File: src/rtl/id_stage_ctrl_pkg.sv
// Shared decode definitions for the instruction-decode stage controller:
// opcode constants, immediate-format encodings and the stage state enum.
package id_stage_ctrl_pkg;

    localparam logic [6:0] OPC_OP_IMM = 7'b0010011;
    localparam logic [6:0] OPC_LOAD   = 7'b0000011;
    localparam logic [6:0] OPC_JALR   = 7'b1100111;
    localparam logic [6:0] OPC_STORE  = 7'b0100011;
    localparam logic [6:0] OPC_BRANCH = 7'b1100011;
    localparam logic [6:0] OPC_JAL    = 7'b1101111;
    localparam logic [6:0] OPC_LUI    = 7'b0110111;
    localparam logic [6:0] OPC_AUIPC  = 7'b0010111;
    localparam logic [6:0] OPC_OP     = 7'b0110011;

    typedef enum logic [2:0] {
        IMM_I    = 3'b000,
        IMM_S    = 3'b001,
        IMM_B    = 3'b010,
        IMM_J    = 3'b011,
        IMM_U    = 3'b100,
        IMM_NONE = 3'b111
    } imm_type_t;

    typedef enum logic [1:0] {
        ST_EMPTY  = 2'b00,
        ST_FULL   = 2'b01,
        ST_BUBBLE = 2'b10
    } id_state_t;

    // S and B formats carry immediate bits where rd would sit.
    function automatic logic writes_rd(input imm_type_t t);
        return !((t == IMM_S) || (t == IMM_B));
    endfunction

endpackage

File: src/rtl/id_stage_ctrl_if.sv
// Fetch/decode/execute handshake bundle for id_stage_ctrl.
// master = surrounding pipeline, slave = the decode stage.
interface id_stage_ctrl_if;
    logic        if_valid;
    logic [31:0] if_instr;
    logic [31:0] if_pc;
    logic        if_ready;
    logic        ex_ready;
    logic        flush;
    logic        ex_valid;
    logic        ex_is_load;
    logic [4:0]  ex_rd;
    logic        id_valid;
    logic [31:0] id_pc;
    logic [4:0]  id_rs1;
    logic [4:0]  id_rs2;
    logic [4:0]  id_rd;
    logic [24:0] id_imm_val;
    logic [2:0]  id_imm_type;
    logic        id_illegal;

    modport master (
        output if_valid, if_instr, if_pc, ex_ready, flush, ex_valid, ex_is_load, ex_rd,
        input  if_ready, id_valid, id_pc, id_rs1, id_rs2, id_rd, id_imm_val, id_imm_type, id_illegal
    );

    modport slave (
        input  if_valid, if_instr, if_pc, ex_ready, flush, ex_valid, ex_is_load, ex_rd,
        output if_ready, id_valid, id_pc, id_rs1, id_rs2, id_rd, id_imm_val, id_imm_type, id_illegal
    );
endinterface

File: src/rtl/id_format_decode.sv
// Combinational opcode-to-format decode for the decode stage.
// Illegal-opcode detection exists only when ID_ILLEGAL_TRAP_EN is defined.
module id_format_decode
    import id_stage_ctrl_pkg::*;
(
    input  logic [6:0] opcode,
    output imm_type_t  imm_type,
    output logic       uses_rs1,
    output logic       uses_rs2,
    output logic       illegal
);

    // Immediate format and source-register usage per opcode.
    always_comb begin
        imm_type = IMM_NONE;
        uses_rs1 = 1'b0;
        uses_rs2 = 1'b0;
        case (opcode)
            OPC_OP_IMM, OPC_LOAD, OPC_JALR: begin
                imm_type = IMM_I;
                uses_rs1 = 1'b1;
            end
            OPC_STORE: begin
                imm_type = IMM_S;
                uses_rs1 = 1'b1;
                uses_rs2 = 1'b1;
            end
            OPC_BRANCH: begin
                imm_type = IMM_B;
                uses_rs1 = 1'b1;
                uses_rs2 = 1'b1;
            end
            OPC_JAL: begin
                imm_type = IMM_J;
            end
            OPC_LUI, OPC_AUIPC: begin
                imm_type = IMM_U;
            end
            OPC_OP: begin
                imm_type = IMM_NONE;
                uses_rs1 = 1'b1;
                uses_rs2 = 1'b1;
            end
            default: begin
                imm_type = IMM_NONE;
            end
        endcase
    end

`ifdef ID_ILLEGAL_TRAP_EN
    // Any opcode outside the recognised set is flagged.
    always_comb begin
        illegal = 1'b1;
        case (opcode)
            OPC_OP_IMM, OPC_LOAD, OPC_JALR, OPC_STORE, OPC_BRANCH,
            OPC_JAL, OPC_LUI, OPC_AUIPC, OPC_OP: illegal = 1'b0;
            default: illegal = 1'b1;
        endcase
    end
`else
    assign illegal = 1'b0;
`endif

endmodule

File: src/rtl/id_stage_ctrl.sv
// Decode-stage controller: one-entry instruction register with load-use bubble,
// flush and backpressure. ID_ILLEGAL_TRAP_EN enables illegal-opcode flagging.
module id_stage_ctrl
    import id_stage_ctrl_pkg::*;
(
    input  logic           clk,
    input  logic           rst,
    id_stage_ctrl_if.slave bus
);

    id_state_t   state_r;
    id_state_t   state_nxt_s;
    logic [31:0] instr_r;
    logic [31:0] pc_r;

    imm_type_t   imm_type_s;
    logic        uses_rs1_s;
    logic        uses_rs2_s;
    logic        fmt_illegal_s;
    logic        hazard_s;
    logic        id_valid_s;
    logic        if_ready_s;
    logic        up_s;
    logic        down_s;

    logic [4:0]  rs1_s;
    logic [4:0]  rs2_s;

    assign rs1_s = instr_r[19:15];
    assign rs2_s = instr_r[24:20];

    id_format_decode u_fmt (
        .opcode   (instr_r[6:0]),
        .imm_type (imm_type_s),
        .uses_rs1 (uses_rs1_s),
        .uses_rs2 (uses_rs2_s),
        .illegal  (fmt_illegal_s)
    );

    // Load-use: the held instruction reads the register a load in execute writes.
    assign hazard_s = (state_r == ST_FULL) && bus.ex_valid && bus.ex_is_load &&
                      (bus.ex_rd != 5'd0) &&
                      ((uses_rs1_s && (rs1_s == bus.ex_rd)) ||
                       (uses_rs2_s && (rs2_s == bus.ex_rd)));

    assign up_s   = bus.if_valid && if_ready_s;
    assign down_s = id_valid_s && bus.ex_ready;

    // State register.
    always_ff @(posedge clk) begin
        if (rst) begin
            state_r <= ST_EMPTY;
        end else begin
            state_r <= state_nxt_s;
        end
    end

    // Next-state logic; flush overrides every transfer.
    always_comb begin
        state_nxt_s = state_r;
        if (bus.flush) begin
            state_nxt_s = ST_EMPTY;
        end else begin
            case (state_r)
                ST_EMPTY: begin
                    if (up_s) state_nxt_s = ST_FULL;
                    else      state_nxt_s = ST_EMPTY;
                end
                ST_FULL: begin
                    if (hazard_s)             state_nxt_s = ST_BUBBLE;
                    else if (down_s && up_s)  state_nxt_s = ST_FULL;
                    else if (down_s)          state_nxt_s = ST_EMPTY;
                    else                      state_nxt_s = ST_FULL;
                end
                ST_BUBBLE: state_nxt_s = ST_FULL;
                default:   state_nxt_s = ST_EMPTY;
            endcase
        end
    end

    // Handshake outputs; if_ready deliberately ignores if_valid.
    always_comb begin
        id_valid_s = 1'b0;
        if_ready_s = 1'b0;
        case (state_r)
            ST_EMPTY: begin
                id_valid_s = 1'b0;
                if_ready_s = !bus.flush;
            end
            ST_FULL: begin
                id_valid_s = !hazard_s;
                if_ready_s = !bus.flush && bus.ex_ready && !hazard_s;
            end
            ST_BUBBLE: begin
                id_valid_s = 1'b0;
                if_ready_s = 1'b0;
            end
            default: begin
                id_valid_s = 1'b0;
                if_ready_s = 1'b0;
            end
        endcase
    end

    // Instruction register: cleared on flush so a dropped instruction leaves no trace.
    always_ff @(posedge clk) begin
        if (rst) begin
            instr_r <= 32'd0;
            pc_r    <= 32'd0;
        end else if (bus.flush) begin
            instr_r <= 32'd0;
            pc_r    <= 32'd0;
        end else if (up_s) begin
            instr_r <= bus.if_instr;
            pc_r    <= bus.if_pc;
        end else begin
            instr_r <= instr_r;
            pc_r    <= pc_r;
        end
    end

    assign bus.if_ready    = if_ready_s;
    assign bus.id_valid    = id_valid_s;
    assign bus.id_pc       = pc_r;
    assign bus.id_rs1      = rs1_s;
    assign bus.id_rs2      = rs2_s;
    assign bus.id_rd       = writes_rd(imm_type_s) ? instr_r[11:7] : 5'd0;
    assign bus.id_imm_val  = instr_r[31:7];
    assign bus.id_imm_type = imm_type_s;

`ifdef ID_ILLEGAL_TRAP_EN
    assign bus.id_illegal  = (state_r == ST_FULL) && fmt_illegal_s;
`else
    // The decoder drives this low when illegal detection is compiled out.
    assign bus.id_illegal  = fmt_illegal_s;
`endif

endmodule

File: src/flat_wrapper.sv
// flat-port wrapper written by rule: the top's interface ports become plain ports
module id_stage_ctrl_flat import id_stage_ctrl_pkg::*;
  (clk, rst, bus_if_valid, bus_if_instr, bus_if_pc, bus_ex_ready, bus_flush, bus_ex_valid, bus_ex_is_load, bus_ex_rd, bus_if_ready, bus_id_valid, bus_id_pc, bus_id_rs1, bus_id_rs2, bus_id_rd, bus_id_imm_val, bus_id_imm_type, bus_id_illegal);
  id_stage_ctrl_if bus_i ();
  input  logic clk;
  input  logic rst;
  input wire logic [$bits(bus_i.if_valid)-1:0] bus_if_valid;
  input wire logic [$bits(bus_i.if_instr)-1:0] bus_if_instr;
  input wire logic [$bits(bus_i.if_pc)-1:0] bus_if_pc;
  input wire logic [$bits(bus_i.ex_ready)-1:0] bus_ex_ready;
  input wire logic [$bits(bus_i.flush)-1:0] bus_flush;
  input wire logic [$bits(bus_i.ex_valid)-1:0] bus_ex_valid;
  input wire logic [$bits(bus_i.ex_is_load)-1:0] bus_ex_is_load;
  input wire logic [$bits(bus_i.ex_rd)-1:0] bus_ex_rd;
  output wire logic [$bits(bus_i.if_ready)-1:0] bus_if_ready;
  output wire logic [$bits(bus_i.id_valid)-1:0] bus_id_valid;
  output wire logic [$bits(bus_i.id_pc)-1:0] bus_id_pc;
  output wire logic [$bits(bus_i.id_rs1)-1:0] bus_id_rs1;
  output wire logic [$bits(bus_i.id_rs2)-1:0] bus_id_rs2;
  output wire logic [$bits(bus_i.id_rd)-1:0] bus_id_rd;
  output wire logic [$bits(bus_i.id_imm_val)-1:0] bus_id_imm_val;
  output wire logic [$bits(bus_i.id_imm_type)-1:0] bus_id_imm_type;
  output wire logic [$bits(bus_i.id_illegal)-1:0] bus_id_illegal;
  assign bus_i.if_valid = bus_if_valid;
  assign bus_i.if_instr = bus_if_instr;
  assign bus_i.if_pc = bus_if_pc;
  assign bus_i.ex_ready = bus_ex_ready;
  assign bus_i.flush = bus_flush;
  assign bus_i.ex_valid = bus_ex_valid;
  assign bus_i.ex_is_load = bus_ex_is_load;
  assign bus_i.ex_rd = bus_ex_rd;
  assign bus_if_ready = bus_i.if_ready;
  assign bus_id_valid = bus_i.id_valid;
  assign bus_id_pc = bus_i.id_pc;
  assign bus_id_rs1 = bus_i.id_rs1;
  assign bus_id_rs2 = bus_i.id_rs2;
  assign bus_id_rd = bus_i.id_rd;
  assign bus_id_imm_val = bus_i.id_imm_val;
  assign bus_id_imm_type = bus_i.id_imm_type;
  assign bus_id_illegal = bus_i.id_illegal;
  id_stage_ctrl u_core (.clk(clk), .rst(rst), .bus(bus_i));
endmodule
File: config.mk
export PLATFORM = ihp-sg13g2
export DESIGN_NAME = id_stage_ctrl_flat
export DESIGN_NICKNAME = d
export VERILOG_FILES = /design/src/rtl/id_stage_ctrl_pkg.sv /design/src/rtl/id_stage_ctrl_if.sv /design/src/rtl/id_format_decode.sv /design/src/rtl/id_stage_ctrl.sv /design/src/flat_wrapper.sv
export SDC_FILE = /design/constraint.sdc
export NUM_CORES = 1
export LEC_CHECK = 0
export BUFFER_PORTS_ARGS = -buffer_cell sg13g2_buf_2
export CAP_MARGIN = 5
export CORE_MARGIN = 18
export CORE_UTILIZATION = 52
export CTS_BUF_LIST = sg13g2_buf_8
export CTS_CLUSTER_SIZE = 7
export DETAILED_ROUTE_END_ITERATION = 8
export PLACE_DENSITY_LB_ADDON = 0.12
export SYNTH_ARGS = -nofsm -noshare
export SYNTH_HDL_FRONTEND = slang
export SYNTH_SLANG_ARGS = --single-unit
File: constraint.sdc
create_clock -name clk -period 1.9 [get_ports clk]
set_clock_uncertainty 0.2 [all_clocks]
set_input_delay 0.095 -clock clk [delete_from_list [all_inputs] [get_ports clk]]
set_output_delay 0.095 -clock clk [all_outputs]
set_load 0.01 [all_outputs]
==> results of run 1 <==
[power by group]
part / total [mW] / switching, mW / internal, mW
Clock: 1.08 / 0.404 / 0.672
Combinational: 0.299 / 0.132 / 0.168
Sequential: 1.93 / 0.0137 / 1.92
[flip-flops by register name, indices dropped and copies added (netlist names)]
register	cells
u_core.bus.id_pc	32
u_core.state_r	2
u_core.instr_r	32
[cell usage after synthesis, drive strengths merged]
master	number
nand3b	1
xor2	5
nor3	1
tielo	1
a21o	1
o21ai	66
nand3	68
inv	2
or2	2
buf	71
dfrbpq	66
nand2	7
nor4	1
nor2b	2
nand4	2
tiehi	1
or4	1
and2	10
a21oi	70
xnor2	5
and3	2
nand2b	3
nor2	7
[what timing repair did]
action / 4_1_cts / 5_1_grt
setup buffers: 0 / 1
setup endpoints to repair: 0 / 1
resized for setup: 0 / 1
hold buffers: 67 / 0
endpoints found under the hold margin: 65 / 0
[path summary, 6_finish.rpt]
kind | to | slack, ns
worst max register to register | u_core.instr_r[27]$_SDFFE_PP0P_ | 0.16
worst min register to register | u_core.instr_r[14]$_SDFFE_PP0P_ | 0.11
worst min-delay path | u_core.instr_r[31]$_SDFFE_PP0P_ | 0.01
worst max-delay path | bus_if_ready | 0.15
[layout make-up]
| class | instances | area [sq um] |
|---|---|---|
| inverter | 2 | 10.89 |
| timing repair buffer | 276 | 2927 |
| tie | 67 | 486.3 |
| fill | 541 | 2805 |
| clock inverter | 14 | 76.20 |
| sequential | 66 | 3233 |
| clock buffer | 17 | 401.0 |
| multi-input combinational | 254 | 2373 |
[routing by layer]
metal   up-vias  GRT usage
Metal1     1929          -
Metal2     1743     0.2963
Metal3      140     0.1502
Metal4        7   0.001045
Metal5        -          0
[cells by family (layout without fill, tap and decap cells)]
group,after synthesis,in the layout,synth area share
xor+xnor,10,10,0.02189
flops,66,66,0.4876
compound gates,137,137,0.1891
buf+inv,73,309,0.1524
simple gates,107,107,0.1469
other cells,2,67,0.002189
[worst reg2reg max path, delay by kind of cell, from the launching register on]
| kind | cells | stage delay [ns] |
|---|---|---|
| AO/OA/AOI/OAI | 4 | 0.50 |
| flip-flops | 1 | 0.25 |
| AND/OR/NAND/NOR | 2 | 0.33 |
| buffers and inverters | 2 | 0.33 |
[through the flow]
stage	instances	worst slack [ns]	area [sq um]	utilization	hold slack, ns
after floorplan	460	0.5299	7103	-	0.004292
after CTS	695	0.06125	9498	0.7714	0.006353
final	696	0.1544	9507	0.7722	0.01421
after global routing	696	0.02537	9507	0.7722	0.02395
after detailed placement	597	0.1886	7927	0.6438	0.07178
after global placement	597	0.2821	7927	0.6438	0.06782
==> flow_summary.toml, run 1 <==
[run_status]
status = "finished, violations left"
violations = "fanout limit"

[finish]
antennaDiodeCount = 0
drive_above_1_share = 0.2601
final_common_cell = "buf_2"
synthToLayoutAreaGrowth_pct = 43.37
num-nets-final = 760
final_cell_mix = "buf_2, a21oi_1, nand3_1, dlygate4sd3_1"

[grt]
grt_pass1_wl_mm = 26.47
antenna_found_initial = 0
grt_overflow_total = 0
grt_pass1_vias = 3861
track_usage = 0.1075
grt_start_max_net_pins = 17

[logic_synthesis]
yosysWarnings = 1
yosysSeqAreaShare = 0.4876
syn-instance-count = 395
synth_area_leaders = "dfrbpq_1, a21oi_1, nand3_1"
yosysUniqueCellTypes = 29
post_synth.cell_area_avg_sq_um = 16.79
yosysTopAreaCellShare = 0.4876
synthesis.area_sq_um = 6632
synth_top_area_cell = "dfrbpq_1"
yosys_register_bits = 66

[critical_path]
arrival_ns = 1.45
crit_required_ns = 1.60
r2r_start = "u_core.instr_r[6]$_SDFFE_PP0P_"
crit_family = "simple AND/OR/NAND/NOR gates"
cpPeakStageDelay_ns = 0.25
cp.depth = 8
critPathCaptureType = "output port"
crit_buf_inv = 2
crit_start = "u_core.instr_r[6]$_SDFFE_PP0P_"
worst-r2r-cell-count = 8
crit_chain = "nand3b_1, o21ai_1, nand4_1, a21oi_2, buf_2, o21ai_1, and2_1, buf_2"
criticalPathCategory = "flip-flop to output port"
startpoint_type = "flip-flop"
critPathMaxFanout = 8
critPathSlowestCell = "dfrbpq_1"

[clocking]
cts_buffers = 17
clk_pin_slew_worst_paths_ns = 0.03
h-tree-depth = 4
cts_sinks = 66
clock_latency_ns = 0.22
cts_tree = "built"
cts_max_path_buffers = 2
root_buffer = "buf_8"

[route]
via_per_inst = 5.487
drtIter0Drc = 224
highest_layer = "Metal5"
wirelength_mm = 17.16
ant_nets = 0
wl_metal3_mm = 6.830
drcViolationCount = 0
first_pass_iters = 4
num_vias = 3819
wl_per_cell_microns = 24.65
dr_wl_metal4_microns = 698
drt-metal2-wl_mm = 9.594

[die]
fp.dieH_microns = 148.9
core_area_sq_um = 12310
rows = 29
ios = 154
fp.dieArea_sq_um = 22180
start_util = 0.5386
nWellTaps = 0
die_w_microns = 148.9

[min_path]
holdPathStages = 3
min_from = "bus_flush"
min_path_type = "input port to flip-flop"

[power]
power_mw = 3.306
p_leak_nw = 248.9
irDropWorstVdd_v = 0.003681
p_per_area_nw_per_um2 = 347.8

[place]
routabilityCongestion = 0.5508
port_buffers = 152
hpwl_mm = 12.52

[sta]
tightestPinTransition_ns = 0.2456
slew_viol_final = 0
tns_ns = 0
rsz0062_at_grt = "false"
setup_viol = 0
fmax_mhz = 572.9
final.period_utilization = 0.9187
hold_viol = 0
slew_headroom = 0.9021
min_period_ns = 1.746
drv_fanout = 1

[run]
cap_violations = 0
No activity file was read; power rests on OpenSTA's default activity.
==> inputs of run 2 (changes only) <==
Settings changed: BUFFER_PORTS_ARGS -buffer_cell sg13g2_buf_2 to -buffer_cell sg13g2_buf_4.
==> run 2 against run 1 <==
  * The flow still finishes with violations (fanout limit)
  * Cell count decreased by 0.43%
  * Die area unchanged
  * Sequential power about the same
  * Wire length increased by 4.2%
  * Global-route usage increased by 0.68 points
  * Worst setup slack got worse by 0.017 ns
  * Total power increased by 2.2%
  * Sequential share of layout area decreased by 2.6 points
  * First-iteration DRC count increased by 13%
  * Clock power about the same
  * Largest power group unchanged
==> flow_summary.toml, run 2 (synthesized netlist as in run 1, its figures left out) <==
[route]
ant_nets = 0
first_pass_iters = 4
num_vias = 3712
drtIter0Drc = 252
wirelength_mm = 17.87
wl_per_cell_microns = 25.78
via_per_inst = 5.356
drcViolationCount = 0

[power]
irDropWorstVdd_v = 0.006936
p_leak_nw = 231.2
clockPowerShare = 0.324
switching_share = 0.1703
power_mw = 3.378
intPower_mw = 2.802
comb_power_share = 0.104
netSwitchingPower_uw = 575.2
p_per_area_nw_per_um2 = 328.2
seq_power_share = 0.572

[finish]
final_common_cell = "buf_4"
fin_util = 0.8357
num-nets-final = 757
synthToLayoutAreaGrowth_pct = 55.16
stdcell_count = 693
final_cell_mix = "buf_4, a21oi_1, nand3_1"
n_fill_cell = 438
antennaDiodeCount = 0
drive_above_1_share = 0.2698

[clocking]
h-tree-depth = 4
cts_sinks = 66
clock_latency_ns = 0.22
cts_buffers = 17
root_buffer = "buf_8"
cts_tree = "built"
clk_pin_slew_worst_paths_ns = 0.03
cts_max_path_buffers = 2

[die]
start_util = 0.5386
rows = 29
core_area_sq_um = 12310
fp.dieH_microns = 148.9
ios = 154
nWellTaps = 0
die_w_microns = 148.9
fp.dieArea_sq_um = 22180

[sta]
hold_viol = 0
tightestPinTransition_ns = 0.2162
setup_viol = 0
fmax_mhz = 567.4
slew_headroom = 0.9138
drv_fanout = 1
final.period_utilization = 0.9275
slew_viol_final = 0
min_period_ns = 1.762

[grt]
track_usage = 0.1143
grt_pass1_wl_mm = 28.07
grt_start_max_net_pins = 17
antenna_found_initial = 0
grt_overflow_total = 0
grt_pass1_vias = 3912

[critical_path]
critPathMaxFanout = 8
cpPeakStageDelay_ns = 0.25
critPathSlowestCell = "dfrbpq_1"
cp_common_cell = "o21ai_1"
arrival_ns = 1.47
startpoint_type = "flip-flop"
crit_required_ns = 1.60
criticalPathCategory = "flip-flop to output port"
crit_chain = "nand3b_1, o21ai_1, nand4_1, a21oi_2, buf_2, o21ai_1, and2_1, buf_4"
critPathCaptureType = "output port"

[place]
routabilityCongestion = 0.5555
port_buffers = 152
placedCellCount = 594
hpwl_mm = 12.95

[run_status]
status = "finished, violations left"
violations = "fanout limit"

[run]
cap_violations = 0

[min_path]
min_path_type = "input port to flip-flop"
run 2: critical path: cells and delay by family (launching register included):
family          cells  cell delay [ns]
compound gates      3             0.32
buf+inv             2             0.23
flops               1             0.25
simple gates        3             0.43
run 2: final timing paths:
check / from / end / slack (ns) / depth (start not counted)
worst min-delay path: rst / u_core.instr_r[27]$_SDFFE_PP0P_ / 0.01 / 3
worst max register to register: u_core.instr_r[6]$_SDFFE_PP0P_ / u_core.instr_r[30]$_SDFFE_PP0P_ / 0.17 / 8
worst max-delay path: u_core.instr_r[6]$_SDFFE_PP0P_ / bus_if_ready / 0.14 / 8
worst min register to register: u_core.instr_r[28]$_SDFFE_PP0P_ / u_core.instr_r[28]$_SDFFE_PP0P_ / 0.11 / 2
run 2: power by group through the flow:
stage / sequential, mW / clock [mW] / combinational, mW
after floorplan: 1.95 / 0 / 0.101
after detailed placement: 1.95 / 0 / 0.253
final: 1.93 / 1.10 / 0.350
after CTS: 1.93 / 1.10 / 0.342
after global placement: 1.95 / 0 / 0.249
after global routing: 1.93 / 1.17 / 0.379
run 2: final cells by class:
type / instances / area [sq um] / share of cell area
Clock inverter: 14 / 76.20 / 0.007406
Inverter: 2 / 10.89 / 0.001058
Sequential cell: 66 / 3233 / 0.3142
Multi-Input combinational cell: 254 / 2373 / 0.2306
Timing Repair Buffer: 273 / 3709 / 0.3604
Clock buffer: 17 / 401.0 / 0.03897
Tie cell: 67 / 486.3 / 0.04726
run 2: what timing repair did:
item,4_1_cts,5_1_grt
setup endpoints to repair,0,2
resized for setup,0,1
hold endpoints to repair,65,0
hold buffers,66,0
setup buffers,0,2
run 2: metrics by stage:
step | TNS [ns] | instance area [sq um] | setup slack (ns) | hold slack (ns)
after CTS | 0 | 10270 | 0.08174 | 0.005987
after detailed placement | 0 | 8718 | 0.2033 | 0.07025
after global placement | 0 | 8718 | 0.2749 | 0.06896
final | 0 | 10290 | 0.1377 | 0.01036
after floorplan | 0 | 7103 | 0.5299 | 0.004292
after global routing | -0.004886 | 10290 | -0.004886 | 0.03891
run 2: metal layers:
layer,share of wire,routed length (microns),track usage
Metal4,0.024,430,0.001045
Metal2,0.59,10460,0.3230
Metal5,0,0,0
Metal3,0.39,6977,0.1538
